$ cat src/rtl/mcu_bus_pkg.sv
// mcu_bus_pkg
// Shared definitions for the MCU bus arbiter: bus widths, the two mailbox
// register addresses and the arbiter FSM state encoding.
package mcu_bus_pkg;

  localparam int MC_DATA_WIDTH = 16;
  localparam int MC_ADD_WIDTH  = 6;

  // Mailbox registers: an engine write raises the matching irq, an MCU read
  // of the same register drops it.
  localparam logic [MC_ADD_WIDTH-1:0] MBX0_ADD = 6'h3E;
  localparam logic [MC_ADD_WIDTH-1:0] MBX1_ADD = 6'h3F;

  typedef enum logic [2:0] {
    ST_IDLE,
    ST_MC_RD,
    ST_MC_RD_CAP,
    ST_MC_WR,
    ST_MC_HOLD,
    ST_ENG,
    ST_ENG_ACK
  } arb_state_t;

endpackage

$ cat src/rtl/mcu_bus_arbiter_sync.sv
// mcu_strobe_sync
// Multi-flop synchronizer for the three active-low MCU strobes. Every stage
// resets to 1 so the strobes read as inactive while and after reset.
// Ports:
//   clock     system clock
//   reset     asynchronous active-low reset
//   strobe_in {mc_ce, mc_oe, mc_we} straight from the pins
//   strobe_s  synchronized {ce_s, oe_s, we_s}
module mcu_strobe_sync #(
  parameter int SYNC_STAGES = 2
) (
  input  logic       clock,
  input  logic       reset,
  input  logic [2:0] strobe_in,
  output logic [2:0] strobe_s
);

  logic [SYNC_STAGES-1:0][2:0] sync_q;
  logic [SYNC_STAGES-1:0][2:0] sync_d;

  always_comb begin
    sync_d    = sync_q;
    sync_d[0] = strobe_in;
    for (int i = 1; i < SYNC_STAGES; i++) begin
      sync_d[i] = sync_q[i-1];
    end
  end

  always_ff @(posedge clock or negedge reset) begin
    if (!reset) begin
      sync_q <= '1;
    end else begin
      sync_q <= sync_d;
    end
  end

  assign strobe_s = sync_q[SYNC_STAGES-1];

endmodule

$ cat src/rtl/mcu_bus_arbiter.sv
// mcu_bus_arbiter
// Sequences the asynchronous MCU parallel bus into the single-port register
// file and shares that register file with the protocol engine (MCU first).
// Also owns the two mailbox interrupts back to the MCU.
// Ports:
//   clock, reset            system clock, async active-low reset
//   mc_ce/mc_oe/mc_we       active-low MCU strobes (asynchronous)
//   mc_add, mc_data_in      MCU address and write data
//   mc_data_out, mc_data_oe registered read data, pin output enable
//   eng_req/eng_we/eng_add/eng_wdata  engine request side
//   eng_ack, eng_rdata      engine completion pulse and read data
//   rf_en/rf_we/rf_add/rf_wdata/rf_rdata  register file port (1-cycle read)
//   irq0, irq1              mailbox interrupts (level, active-high)
module mcu_bus_arbiter #(
  parameter int MC_DATA_WIDTH = mcu_bus_pkg::MC_DATA_WIDTH,
  parameter int MC_ADD_WIDTH  = mcu_bus_pkg::MC_ADD_WIDTH,
  parameter int SYNC_STAGES   = 2
) (
  input  logic                     clock,
  input  logic                     reset,
  input  logic                     mc_ce,
  input  logic                     mc_oe,
  input  logic                     mc_we,
  input  logic [MC_ADD_WIDTH-1:0]  mc_add,
  input  logic [MC_DATA_WIDTH-1:0] mc_data_in,
  output logic [MC_DATA_WIDTH-1:0] mc_data_out,
  output logic                     mc_data_oe,
  input  logic                     eng_req,
  input  logic                     eng_we,
  input  logic [MC_ADD_WIDTH-1:0]  eng_add,
  input  logic [MC_DATA_WIDTH-1:0] eng_wdata,
  output logic                     eng_ack,
  output logic [MC_DATA_WIDTH-1:0] eng_rdata,
  output logic                     rf_en,
  output logic                     rf_we,
  output logic [MC_ADD_WIDTH-1:0]  rf_add,
  output logic [MC_DATA_WIDTH-1:0] rf_wdata,
  input  logic [MC_DATA_WIDTH-1:0] rf_rdata,
  output logic                     irq0,
  output logic                     irq1
);
  import mcu_bus_pkg::*;

  localparam logic [MC_ADD_WIDTH-1:0] MBX0 = MC_ADD_WIDTH'(MBX0_ADD);
  localparam logic [MC_ADD_WIDTH-1:0] MBX1 = MC_ADD_WIDTH'(MBX1_ADD);

  logic [2:0] strobe_s;
  logic       ce_s;
  logic       oe_s;
  logic       we_s;

  arb_state_t                 state_q, state_d;
  logic [MC_DATA_WIDTH-1:0]   mc_data_out_q, mc_data_out_d;
  logic                       rf_en_q, rf_en_d;
  logic                       rf_we_q, rf_we_d;
  logic [MC_ADD_WIDTH-1:0]    rf_add_q, rf_add_d;
  logic [MC_DATA_WIDTH-1:0]   rf_wdata_q, rf_wdata_d;
  logic                       eng_ack_q, eng_ack_d;
  logic                       irq0_q, irq0_d;
  logic                       irq1_q, irq1_d;

  mcu_strobe_sync #(
    .SYNC_STAGES (SYNC_STAGES)
  ) u_strobe_sync (
    .clock     (clock),
    .reset     (reset),
    .strobe_in ({mc_ce, mc_oe, mc_we}),
    .strobe_s  (strobe_s)
  );

  assign {ce_s, oe_s, we_s} = strobe_s;

  // Straight from the pins so the data bus turns around without waiting for
  // the synchronizer; forced off while reset is held.
  assign mc_data_oe = reset && !mc_ce && !mc_oe && mc_we;

  always_comb begin
    state_d       = state_q;
    mc_data_out_d = mc_data_out_q;
    rf_en_d       = 1'b0;
    rf_we_d       = 1'b0;
    rf_add_d      = rf_add_q;
    rf_wdata_d    = rf_wdata_q;
    eng_ack_d     = 1'b0;
    irq0_d        = irq0_q;
    irq1_d        = irq1_q;

    unique case (state_q)
      ST_IDLE: begin
        // MCU strobes are checked first so they win a same-cycle tie.
        if (!ce_s && !we_s) begin
          state_d    = ST_MC_WR;
          rf_en_d    = 1'b1;
          rf_we_d    = 1'b1;
          rf_add_d   = mc_add;
          rf_wdata_d = mc_data_in;
        end else if (!ce_s && !oe_s) begin
          state_d  = ST_MC_RD;
          rf_en_d  = 1'b1;
          rf_add_d = mc_add;
        end else if (ce_s && eng_req) begin
          state_d    = ST_ENG;
          rf_en_d    = 1'b1;
          rf_we_d    = eng_we;
          rf_add_d   = eng_add;
          rf_wdata_d = eng_wdata;
        end
      end
      ST_MC_RD: begin
        state_d = ST_MC_RD_CAP;
      end
      ST_MC_RD_CAP: begin
        // rf_add_q still holds the read address; the mailbox irq is only
        // dropped once the read has actually delivered its data.
        mc_data_out_d = rf_rdata;
        if (rf_add_q == MBX0) irq0_d = 1'b0;
        if (rf_add_q == MBX1) irq1_d = 1'b0;
        state_d = ST_MC_HOLD;
      end
      ST_MC_WR: begin
        state_d = ST_MC_HOLD;
      end
      ST_MC_HOLD: begin
        // One register access per mc_ce low period: wait for it to rise.
        if (ce_s) state_d = ST_IDLE;
      end
      ST_ENG: begin
        // rf_we_q is the engine's write strobe that is on the bus this cycle.
        eng_ack_d = 1'b1;
        if (rf_we_q && (rf_add_q == MBX0)) irq0_d = 1'b1;
        if (rf_we_q && (rf_add_q == MBX1)) irq1_d = 1'b1;
        state_d = ST_ENG_ACK;
      end
      ST_ENG_ACK: begin
        state_d = ST_IDLE;
      end
      default: begin
        state_d = ST_IDLE;
      end
    endcase
  end

  always_ff @(posedge clock or negedge reset) begin
    if (!reset) begin
      state_q       <= ST_IDLE;
      mc_data_out_q <= '0;
      rf_en_q       <= 1'b0;
      rf_we_q       <= 1'b0;
      rf_add_q      <= '0;
      rf_wdata_q    <= '0;
      eng_ack_q     <= 1'b0;
      irq0_q        <= 1'b0;
      irq1_q        <= 1'b0;
    end else begin
      state_q       <= state_d;
      mc_data_out_q <= mc_data_out_d;
      rf_en_q       <= rf_en_d;
      rf_we_q       <= rf_we_d;
      rf_add_q      <= rf_add_d;
      rf_wdata_q    <= rf_wdata_d;
      eng_ack_q     <= eng_ack_d;
      irq0_q        <= irq0_d;
      irq1_q        <= irq1_d;
    end
  end

  assign mc_data_out = mc_data_out_q;
  assign rf_en       = rf_en_q;
  assign rf_we       = rf_we_q;
  assign rf_add      = rf_add_q;
  assign rf_wdata    = rf_wdata_q;
  assign eng_ack     = eng_ack_q;
  assign irq0        = irq0_q;
  assign irq1        = irq1_q;

  // The register file answers during the ack cycle, so read data is passed
  // through while eng_ack is high and held at zero otherwise.
  assign eng_rdata = eng_ack_q ? rf_rdata : '0;

endmodule
$ cat config.mk
export PLATFORM = ihp-sg13g2
export DESIGN_NAME = mcu_bus_arbiter
export DESIGN_NICKNAME = d
export VERILOG_FILES = /design/src/rtl/mcu_bus_pkg.sv /design/src/rtl/mcu_bus_arbiter_sync.sv /design/src/rtl/mcu_bus_arbiter.sv
export SDC_FILE = /design/constraint.sdc
export NUM_CORES = 1
export LEC_CHECK = 0
export BUFFER_PORTS_ARGS = -buffer_cell sg13g2_buf_4
export CAP_MARGIN = 20
export CORE_AREA = 20 20 144 98
export DETAILED_ROUTE_END_ITERATION = 10
export DIE_AREA = 0 0 164 118
export GPL_TIMING_DRIVEN = 0
export HOLD_SLACK_MARGIN = 0.1
export PLACE_DENSITY = 0.8
export SLEW_MARGIN = 20
export SYNTH_ARGS = -nofsm -noshare
export SYNTH_HDL_FRONTEND = slang
export SYNTH_SLANG_ARGS = --single-unit
$ cat constraint.sdc
create_clock -name clock -period 1.2 [get_ports clock]
set_input_delay 0.06 -clock clock [delete_from_list [all_inputs] [get_ports clock]]
set_output_delay 0.06 -clock clock [all_outputs]
set_load 0.05 [all_outputs]
**Word level (Yosys, flattened, before mapping)**

Index checks and enable logic that the tools add are counted.

- Mux-type cells: 27
- Reduce and logical (&&, ||, !) cells: 23
- Equality and inequality tests: 14

Operators by type and width:

| cell | number |
|---|---|
| 16-bit 2-to-1 mux | 4 |
| 6-bit 2-to-1 mux | 3 |
| 3-bit case mux with 5 select lines | 1 |
| 1-bit 2-to-1 mux | 13 |
| 6-bit == test, second input constant | 2 |
| 3-bit 2-to-1 mux | 4 |
| 2-bit inequality test, second input constant | 5 |
| 3-bit AND reduction | 3 |
| 1-bit logical AND | 8 |
| 3-bit by 2-bit == test with 1-bit output, second input constant | 2 |
| 3-bit == test, second input constant | 2 |
| 1-bit zero test | 5 |
| 4-bit inequality test, second input constant | 1 |
| 1-bit case mux with 2 select lines | 2 |
| 2-bit AND reduction | 2 |
| 2-bit nonzero test | 2 |
| 3-bit by 1-bit == test with 1-bit output, second input constant | 1 |
| 3-bit zero test | 1 |
| 3-bit nonzero test | 1 |
| 2-bit by 1-bit inequality test with 1-bit output, second input constant | 1 |
| 2-bit OR reduction | 1 |

- Register bits after elaboration: 52
- Output and inout port bits: 60

**Longest topological paths before layout**

Gate-level depths: netlist (run 1).

- Depth in word-level cells: 5
- Gate-level depth with buffers: 7
- Gate-level depth less buffers: 4

**Cells and area by module**

Synthesis (run 1) repeated with hierarchy kept, for this count alone.

- Cell total of the unflattened synthesis: 219
- Area total of the unflattened synthesis: 4193.1 um2

By module, submodules not included:

| module | seq. area each (um2) | instances | cells each | area each (um2) |
|---|---|---|---|---|
| mcu_bus_arbiter | 2253.5 | 1 | 207 | 3855.6 |
| mcu_strobe_sync | 293.9 | 1 | 12 | 337.5 |

**Worst setup path after synthesis (run 1)**

Ideal clock, no wire load.

- Kind: reg-to-reg
- From: register rf_add_q[5] (netlist: rf_add[5])
- To: register irq0_q (netlist: irq0)
- Path buffers: 0
- Stages on the path, launching flop included: 5
- Data arrival time: 825 ps
- Library setup time: 131 ps
- Path slack: 243 ps
- Cell sequence: dfrbpq_1 > and4_1 > nand4_1 > o21ai_1 > o21ai_1

- Cells in the longest elaborated chain, start to end: 4
- Elaborated cells on any way between the ends: 5
- Those cells by class: eq/ne: 3; reduce/logical: 2

RTL lines:

| what | RTL line | text |
|---|---|---|
| start: declaration | mcu_bus_arbiter.sv:56 | `logic [MC_ADD_WIDTH-1:0] rf_add_q, rf_add_d;` |
| start signal: assignment | mcu_bus_arbiter.sv:159 | `rf_add_q <= rf_add_d;` |
| 6-bit == test (*) | mcu_bus_arbiter.sv:116, mcu_bus_arbiter.sv:130 |  |
| 1-bit logical AND | mcu_bus_arbiter.sv:130 | `if (rf_we_q && (rf_add_q == MBX0)) irq0_d = 1'b1;` |
| 2-bit inequality test (no source line) | -- |  |
| 3-bit AND reduction (no source line) (*) | -- |  |
| end signal: assignment | mcu_bus_arbiter.sv:162 | `irq0_q <= irq0_d;` |
| end: declaration | mcu_bus_arbiter.sv:59 | `logic irq0_q, irq0_d;` |

Mark *: on every way between the ends. The rest lies on a longest branch, timed or not.
A chain may end at the register's enable or synchronous reset.

**Final worst setup path (run 1)**

- From: register u_strobe_sync.sync_q, in the netlist u_strobe_sync.strobe_s[2]
- To: register rf_wdata_q[3] (netlist: rf_wdata[3])

- Cells in the longest elaborated chain, start to end: 4
- Elaborated cells on any way between the ends: 8
- Those cells by class: eq/ne: 1; mux: 1; reduce/logical: 6

RTL lines:

| what | RTL line | text |
|---|---|---|
| start: declaration | mcu_bus_arbiter_sync.sv:18 | `logic [SYNC_STAGES-1:0][2:0] sync_q;` |
| start signal: assignment | mcu_bus_arbiter_sync.sv:33 | `sync_q <= sync_d;` |
| 1-bit zero test | mcu_bus_arbiter.sv:91, mcu_bus_arbiter.sv:97 |  |
| 1-bit logical AND, on equally long branches | mcu_bus_arbiter.sv:91, mcu_bus_arbiter.sv:97 |  |
| 2-bit inequality test (no source line) or 2-bit nonzero test (tied branches) | -- |  |
| 3-bit AND reduction (no source line) | -- |  |
| end signal: assignment | mcu_bus_arbiter.sv:160 | `rf_wdata_q <= rf_wdata_d;` |
| end: declaration | mcu_bus_arbiter.sv:57 | `logic [MC_DATA_WIDTH-1:0] rf_wdata_q, rf_wdata_d;` |

Several ways; a longest one is shown, not always the timed one.

==> results of run 1 <==
-- worst paths after layout --
| kind | startpoint | endpoint | slack (ns) |
|---|---|---|---|
| min in group asynchronous | reset | mc_data_out[8] | 0.33 |
| setup reg to reg | u_strobe_sync.strobe_s[2] | rf_wdata[3] | 0.07 |
| hold reg to reg | u_strobe_sync.sync_d[3] | u_strobe_sync.strobe_s[0] | 0.19 |
| setup / recovery | u_strobe_sync.strobe_s[2] | rf_wdata[3] | 0.07 |
| max in group asynchronous | reset | mc_data_out[14] | 0.57 |
| hold / removal | mc_data_in[2] | rf_wdata[2] | 0.12 |
-- registers in the layout, indices dropped and copies added, names as in the netlist, 3 cells and up --
name,cells
rf_wdata,16
u_strobe_sync.sync_d,3
state_q,3
u_strobe_sync.strobe_s,3
rf_add,6
mc_data_out,16
-- synth_stat cells (all sizes together) --
library cell  instances
and4                  2
inv                   5
nor3                  1
a21oi                26
or3                   1
nand4                 2
buf                  10
nand2                18
or2                   6
nand2b                1
nor2                  8
and2                 34
dfrbpq               52
nor2b                 3
o21ai                31
mux2                 16
-- timing repair --
| action | 4_1_cts | 5_1_grt |
|---|---|---|
| gates cloned | 0 | 0 |
| resized for setup | 6 | 8 |
| endpoints found under the setup margin | 14 | 31 |
| pin swaps | 0 | 1 |
| hold endpoints to repair | 42 | 0 |
| hold buffers | 55 | 0 |
| setup buffers | 0 | 7 |
-- worst register-to-register path: cells and delay by family, from the launching register on --
kind | cells | stage delay, ns
buffers and inverters | 5 | 0.51
flip-flops | 1 | 0.21
AND/OR/NAND/NOR | 2 | 0.14
AO/OA/AOI/OAI | 2 | 0.14
-- power by group through the flow --
stage / Sequential [mW] / Combinational [mW] / Clock, mW
5_1_grt: 3.67 / 3.56 / 0.720
3_5_place_dp: 3.65 / 3.20 / 0
2_1_floorplan: 4.62 / 0.875 / 0
4_1_cts: 3.62 / 3.34 / 0.664
3_3_place_gp: 3.61 / 3.13 / 0
6_report: 3.63 / 3.40 / 0.654
-- kinds of logic after synthesis --
family / share of synthesized area
buf+inv: 0.0409
flops: 0.604
simple gates: 0.163
mux: 0.0688
compound gates: 0.124
-- cell type report --
class / count / area share
inverters: 5 / 0.00372
flip-flops and latches: 52 / 0.349
multi-input cells: 149 / 0.205
clock inverters: 4 / 0.00298
clock buffers: 9 / 0.0179
plain buffers: 10 / 0.0198
repair buffers: 205 / 0.402
-- routing by layer --
layer   vias up  wire length (µm)
Metal4        0               257
Metal1     1211                 -
Metal3       52              6100
Metal2     1172              6930
Metal5        -                 0
-- metrics by stage --
stage	setup TNS (ns)	cells	hold WS, ns
finish	0	434	0.120
global placement	0	342	0.184
detailed placement	-1.64	359	0.184
floorplan	0	216	0.111
global route	0	434	0.120
CTS	0	427	0.109
==> summary.md, run 1 <==
| Metric | Value |
|---|---|
| # port buffers | `126` |
| Vias in the first global route | `2,464` |
| Unrepaired setup endpoints after global routing | `false` |
| Most frequent cells in the layout | `143 x buf_4, 55 x dlygate4sd3_1, 50 x dfrbpq_1` |
| Die W | `164 µm` |
| FP Rows | `19` |
| CP Launch Type | `flip-flop` |
| Share of post-route cells with drive strength above 1 | `0.371` |
| # nets final | `499` |
| Max Slew Vio Count | `0` |
| Seq/Total Area, Yosys | `0.604` |
| Metal2 Track Usage GR | `0.229` |
| Worst-path cell chain | `and2_1 -> buf_4 -> buf_4 -> o21ai_1 -> buf_4 -> buf_8 -> buf_4 -> nand2_1 -> o21ai_1` |
| Final period utilization | `0.942` |
| Initial cell density of the core | `0.474` |
| CORE AREA | `8890 µm²` |
| 1st-iter DRT viols | `140` |
| Worst path top cell family by delay | `buffers and inverters` |
| Net Count, Synth | `283` |
| Synth top area share | `0.604` |
| Global-route track usage on Metal3 | `0.144` |
| CTS root buf | `buf_4` |
| Dpl hpwl | `9390 µm` |
| Mapped Avg Cell Area | `19.5 µm²` |
| CP max FO | `8` |
| Sw frac | `0.346` |
| Commonest non-fill, non-tap cell in the layout | `buf_4` |
| Max-fanout violation count | `0` |
| All-Layer GR Usage | `0.0910` |
| Clock Latency Late Sink | `0.24 ns` |
| Final min period | `1.13 ns` |
| Num tapcells | `0` |
| Logic pwr share | `0.443` |
| Final WL | `13,300 µm` |
| Leak Pwr | `187 nW` |
| FF-to-FF path depth | `9` |
| GR Layer Usage Metal4 | `0.000468` |
| Area Overhead vs Synth | `73.4%` |
| Slowest CP cell | `dfrbpq_2` |
| Fmax | `0.885 GHz` |
| Detailed-route wire length per cell | `30.6 µm` |
| Critical Path RT | `1.30 ns` |
| Area post-placement | `6170 µm²` |
| I/O pins | `127` |
| Worst setup EP type | `flip-flop` |
| Routability cong. | `0.542` |
| Most common cell on crit path | `buf_4` |
| Worst path depth | `9` |
| Cell area after synthesis | `4220 µm²` |
| GRT overflow | `0` |
| Worst-path clk slew | `0.05 ns` |
| Pin count of the biggest net entering global routing | `9` |
| Antenna cells | `0` |
| Maximum vdd ir drop | `15.2 mV` |
| Total iterations of the first detailed-routing run | `4` |
| Clock Power Share | `0.085` |
| CTS tree | `done` |
| Register share of total power | `0.472` |
| Routed Antenna Nets | `0` |
| Final std cell area, no fill | `7320 µm²` |
| CTS buffer count | `9` |
| Slowest stage delay, CP | `0.21 ns` |
| Die Ht | `118 µm` |
| Final Util | `0.823` |
| Synth warn | `1` |
| P_int | `5.02 mW` |
| CTS Buffer Depth | `2` |
| Register bit count reported by yosys | `52` |
| Htree depth | `3` |
| Buffers & Inverters on Critical Path | `5` |
| Outcome | `finished clean` |
| Final worst slack | `0.0699 ns` |
| Via-to-Cell Ratio | `5.61` |
| WP data arrival | `1.23 ns` |
| Hold Crit Class | `input pin to flip-flop` |
| Max Cap Viol | `0` |
| P_sw | `2.65 mW` |
| Die area | `19,400 µm²` |
| Total power | `7.68 mW` |
| DP Worst Slack | `-0.144 ns` |
| P per Cell Area | `1050 nW/µm²` |
| Hold path depth | `4` |
| Remaining DRCs | `0` |
| Cells after Synth | `216` |
| Fin. Hold Viols | `0` |
| Vias | `2,435` |
| Fin Clk Skew | `0.00519 ns` |
| Fill cells | `291` |
| # setup viols final | `0` |
| Slew headroom | `0.838` |
| Footprint of the multi-input gates | `1500 µm²` |
| Crit Path Category | `flip-flop to flip-flop` |
| Worst-margin pin slew | `0.405 ns` |
| CTS sink count | `52` |
| Biggest area consumer among synthesized cells | `dfrbpq_1` |
| Storage element area | `2550 µm²` |
| Largest cells by area after synthesis | `dfrbpq_1 60%, and2_1 7.3%, mux2_1 6.9%` |
| Global-route wire length before repair | `19,000 µm` |
| Most Crowded Layer GR | `Metal2` |
| Initial antenna violation count | `0` |
| Synth cell types | `21` |
Note: power is estimated with default switching activity, not from simulation.
==> run 2: changes to the inputs <==
- REMOVE_ABC_BUFFERS: unset -> 1
==> run 2 against run 1 <==
Die area is the same. Total power shrank 0.99%. First-iteration DRC count shrank 4.3%. Clock skew shrank 0.0012 ns. Sequential share of layout area grew 0.58 points. Utilization shrank 1.4 points. Wire length shrank 1.1%. Cell count shrank 1.6%. Worst setup slack lost 0.0035 ns. Global-route usage is essentially flat. Largest cell class unchanged.
==> summary.md, run 2 (synthesis gave the netlist of run 1 again) <==
| Metric | Value |
|---|---|
| Die Ht | `118 µm` |
| CORE AREA | `8890 µm²` |
| Antenna cells | `0` |
| Clock Latency Late Sink | `0.23 ns` |
| Share of post-route cells with drive strength above 1 | `0.368` |
| Dpl hpwl | `9220 µm` |
| Routability cong. | `0.555` |
| Fin Clk Skew | `0.00404 ns` |
| CP max FO | `4` |
| Slew headroom | `0.851` |
| Total power | `7.60 mW` |
| Hold Crit Class | `input pin to flip-flop` |
| Wl on Metal2 | `6820 µm` |
| Final period utilization | `0.945` |
| Max Slew Vio Count | `0` |
| Leak Pwr | `193 nW` |
| # setup viols final | `0` |
| Most frequent cells in the layout | `137 x buf_4, 56 x dlygate4sd3_1, 51 x dfrbpq_1` |
| Hold Path Sink | `rf_we` |
| Global-route wire length before repair | `19,100 µm` |
| Initial antenna violation count | `0` |
| Critical Path RT | `1.30 ns` |
| DR WL Metal4 | `126 µm` |
| Die area | `19,400 µm²` |
| CTS root buf | `buf_4` |
| Initial cell density of the core | `0.474` |
| # nets final | `492` |
| Worst flop-to-flop path endpoint | `rf_wdata[12]` |
| Worst-path clk slew | `0.05 ns` |
| Detailed-route wire length per cell | `30.8 µm` |
| Fill cells | `300` |
| Outcome | `finished clean` |
| CP Launch Type | `flip-flop` |
| Worst Min Path Start | `eng_req` |
| Vias | `2,319` |
| # port buffers | `126` |
| Worst-margin pin slew | `0.374 ns` |
| DP Worst Slack | `-0.145 ns` |
| FF-to-FF path depth | `5` |
| Fin. Hold Viols | `0` |
| P per Cell Area | `1060 nW/µm²` |
| I/O pins | `127` |
| Area Overhead vs Synth | `70.5%` |
| Final cell count without fillers | `427` |
| CTS tree | `done` |
| Max Cap Viol | `0` |
| FP Rows | `19` |
| GRT overflow | `0` |
| Vias in the first global route | `2,476` |
| Final std cell area, no fill | `7190 µm²` |
| Metal3 wire len | `6200 µm` |
| Worst R2R Setup Slack | `0.07 ns` |
| Final WL | `13,100 µm` |
| Placed Cells incl. Taps | `356` |
| Crit Path Category | `flip-flop to flip-flop` |
| WP data arrival | `1.23 ns` |
| Area post-placement | `6080 µm²` |
| Setup TNS | `0 ns` |
| Die W | `164 µm` |
| Worst Hold Margin | `0.118 ns` |
| Worst setup EP type | `flip-flop` |
| Total iterations of the first detailed-routing run | `4` |
| CTS buffer count | `9` |
| Routed Antenna Nets | `0` |
| Pin count of the biggest net entering global routing | `9` |
| Fmax | `0.882 GHz` |
| Remaining DRCs | `0` |
| Num tapcells | `0` |
| All-Layer GR Usage | `0.0907` |
| CTS Buffer Depth | `2` |
| Final Util | `0.808` |
| 1st-iter DRT viols | `134` |
| Final min period | `1.13 ns` |
| Final worst slack | `0.0665 ns` |
| FF-to-FF Start | `u_strobe_sync.strobe_s[0]` |
| Commonest non-fill, non-tap cell in the layout | `buf_4` |
| Maximum vdd ir drop | `11.2 mV` |
| CTS sink count | `52` |
| Max-fanout violation count | `0` |
| Via-to-Cell Ratio | `5.43` |
| Hold path depth | `4` |
| Htree depth | `3` |
## run 2: timing repair
action	in CTS	in global routing
hold buffers	56	0
endpoints found under the setup margin	12	29
gates resized for setup	4	10
pin swaps	1	2
setup buffers	1	1
hold endpoints to repair	42	0
## run 2: critical path, stage by stage, from the launching register on
cell and delay (ns):
dfrbpq_1 0.22, and2_2 0.16, and2_1 0.10, a21oi_1 0.03
dlygate4sd3_1 0.39, o21ai_1 0.10
## run 2: worst max path at each step
| stage | cells after the start | end | from |
|---|---|---|---|
| detailed placement | 7 | rf_wdata[2] | u_strobe_sync.strobe_s[2] |
| global route | 5 | rf_wdata[4] | state_q[1] |
| finish | 5 | rf_wdata[12] | u_strobe_sync.strobe_s[0] |
| global placement | 4 | rf_wdata[7] | u_strobe_sync.strobe_s[2] |
| CTS | 6 | rf_wdata[6] | u_strobe_sync.strobe_s[2] |
| floorplan | 4 | rf_wdata[0] | u_strobe_sync.strobe_s[2] |
## run 2: metal layers
layer,GRT usage,vias to the layer above,share of wire
Metal1,-,1198,-
Metal4,0,0,0.0096
Metal5,0,-,0
Metal2,0.221,1099,0.52
Metal3,0.149,22,0.47
## run 2: layout make-up
class / count / area (µm²) / share of cell area
clock inverter: 4 / 21.8 / 0.00303
clock buffer: 9 / 131 / 0.0182
sequential: 52 / 2550 / 0.355
inverter: 5 / 27.2 / 0.00379
timing repair buffer: 208 / 2960 / 0.412
multi-input combinational: 149 / 1500 / 0.209
## run 2: where the power goes
part	total [mW]	switching, mW	internal (mW)
clock	0.652	0.365	0.286
sequential	3.64	0.327	3.31
combinational	3.31	1.98	1.33
total	7.60	2.67	4.93
==> run 3: changes to the inputs <==
- ABC_AREA: unset -> 1
- ABC_CLOCK_PERIOD_IN_PS: unset -> 1200
- CORE_AREA: 20 20 144 98 -> 20 20 146 99
- DIE_AREA: 0 0 164 118 -> 0 0 166 119
==> run 3 against run 2 <==
Cell area rose by 4.2%. Critical path depth did not move. Total power rose by 0.91%. Synthesized cell count rose by 15%. Clock power barely moved. First-iteration DRC count fell by 48%. Sequential power fell by 2%. Clock-buffer cell count did not move. Global-route usage fell by 0.90 points. Worst setup slack got worse by 0.014 ns. Clock skew barely moved. Critical endpoint is now rf_we.
==> summary.md, run 3 <==
| Metric | Value |
|---|---|
| Worst Hold Margin | `0.109 ns` |
| Pin count of the biggest net entering global routing | `9` |
| Count leader, synth | `dfrbpq_1` |
| WP data arrival | `1.26 ns` |
| Die Ht | `119 µm` |
| P per Cell Area | `1020 nW/µm²` |
| Share of post-route cells with drive strength above 1 | `0.362` |
| Worst-margin pin slew | `0.242 ns` |
| Routability cong. | `0.592` |
| Dpl hpwl | `9050 µm` |
| Ys flop type | `dfrbpq_1` |
| Remaining DRCs | `0` |
| CP Launch Type | `flip-flop` |
| Initial cell density of the core | `0.468` |
| Slew headroom | `0.904` |
| CTS root buf | `buf_4` |
| FP Rows | `20` |
| Max Slew Vio Count | `0` |
| Final min period | `1.15 ns` |
| Vias in the first global route | `2,583` |
| Most instantiated cells after synthesis | `52 x dfrbpq_1, 33 x nand2_1, 26 x inv_1, 23 x nand2b_1, 23 x o21ai_1` |
| GRT overflow | `0` |
| Routed Antenna Nets | `0` |
| Commonest non-fill, non-tap cell in the layout | `buf_4` |
| Fin Clk Skew | `0.00408 ns` |
| Cells after Synth | `249` |
| Setup TNS | `0 ns` |
| Worst setup EP type | `flip-flop` |
| # nets final | `532` |
| Num tapcells | `0` |
| Total iterations of the first detailed-routing run | `4` |
| CTS buffer count | `9` |
| Hold Crit Class | `input pin to flip-flop` |
| Synth top area share | `0.573` |
| Fmax | `0.872 GHz` |
| Final worst slack | `0.0528 ns` |
| CTS tree | `done` |
| Simple-gate portion of the synthesized area | `0.177` |
| Die area | `19,800 µm²` |
| CORE AREA | `9510 µm²` |
| CTS sink count | `52` |
| Final cell count without fillers | `467` |
| # setup viols final | `0` |
| I/O pins | `127` |
| CP max FO | `5` |
| Crit Path Category | `flip-flop to flip-flop` |
| Largest cells by area after synthesis | `dfrbpq_1 57%, mux2_1 6.5%, nand2_1 5.4%` |
| Area Overhead vs Synth | `68.4%` |
| Antenna cells | `0` |
| DP Worst Slack | `-0.00438 ns` |
| Post-synthesis compound-gate area fraction | `0.117` |
| Maximum vdd ir drop | `28.0 mV` |
| Final WL | `11,800 µm` |
| Placed Cells incl. Taps | `393` |
| Fill cells | `367` |
| Seq/Total Area, Yosys | `0.573` |
| Mapped Avg Cell Area | `17.9 µm²` |
| Detailed-route wire length per cell | `25.3 µm` |
| Max Cap Viol | `0` |
| Synth cell types | `21` |
| Global-route wire length before repair | `18,100 µm` |
| All-Layer GR Usage | `0.0816` |
| Max-fanout violation count | `0` |
| Htree depth | `3` |
| Die W | `166 µm` |
| Area post-placement | `6330 µm²` |
| Most frequent cells in the layout | `139 x buf_4, 58 x dlygate4sd3_1, 52 x dfrbpq_1` |
| Register bit count reported by yosys | `52` |
| Outcome | `finished clean` |
| 1st-iter DRT viols | `70` |
| Vias | `2,403` |
| Critical Path RT | `1.31 ns` |
| Synth warn | `1` |
| Xor and xnor fraction of the mapped netlist area | `0` |
| Fin. Hold Viols | `0` |
| Final Util | `0.788` |
| # port buffers | `126` |
| Final std cell area, no fill | `7490 µm²` |
| Main combinational cell family by area after synthesis | `simple AND/OR/NAND/NOR gates` |
| Cell area after synthesis | `4450 µm²` |
| Post-synthesis mux area share | `0.0653` |
| CTS Buffer Depth | `2` |
| Biggest area consumer among synthesized cells | `dfrbpq_1` |
| Via-to-Cell Ratio | `5.15` |
| Final period utilization | `0.956` |
| Total power | `7.67 mW` |
| Leak Pwr | `209 nW` |
| Worst-path clk slew | `0.05 ns` |
| Initial antenna violation count | `0` |
| Clock Latency Late Sink | `0.23 ns` |
==> run 3: where the power goes <==
part           total (mW)  switching, mW  internal (mW)
registers            3.58          0.291           3.29
clock network       0.652          0.365          0.287
logic                3.44           2.02           1.42
==> run 3: timing repair <==
item | in CTS | in global routing
endpoints found under the setup margin | 7 | 12
gates resized for setup | 3 | 10
setup buffers | 0 | 3
pin swaps | 0 | 1
hold buffers | 57 | 1
endpoints found under the hold margin | 41 | 1
==> run 3: kinds of logic (layout without fill, tap and decap cells) <==
family / count (synthesis) / after routing
simple gates: 95 / 95
flops: 52 / 52
compound gates: 48 / 48
buf+inv: 38 / 256
mux: 16 / 16
==> run 3: layout make-up <==
cell class              instances  area, µm²  area share
repair buffers                215       3040       0.406
flip-flops and latches         52       2550       0.340
multi-input cells             159       1600       0.213
inverters                      28        156      0.0208
clock buffers                   9        131      0.0174
clock inverters                 4       21.8     0.00291
==> run 3: worst paths after layout <==
kind | slack, ns | start | cells after the start | end
hold / removal | 0.11 | eng_wdata[6] | 4 | rf_wdata[6]
hold reg to reg | 0.19 | u_strobe_sync.sync_d[3] | 0 | u_strobe_sync.strobe_s[0]
setup reg to reg | 0.05 | state_q[2] | 5 | rf_we
setup / recovery | 0.05 | state_q[2] | 5 | rf_we
max in group asynchronous | 0.61 | reset | 4 | u_strobe_sync.sync_d[3]
min in group asynchronous | 0.12 | reset | 2 | u_strobe_sync.strobe_s[2]
==> run 3: per-layer routing <==
metal	GRT usage	vias to the layer above	wire length, µm
Metal1	-	1276	-
Metal2	0.211	1109	6760
Metal3	0.127	18	5020
Metal4	0	0	45
Metal5	0	-	0
==> run 3: worst max-delay path: stages (launching register included) <==
cell and delay (ns):
dfrbpq_1 0.23, nor3_2 0.19, buf_1 0.12, nand3_1 0.07
dlygate4sd3_1 0.39, nand2_1 0.03
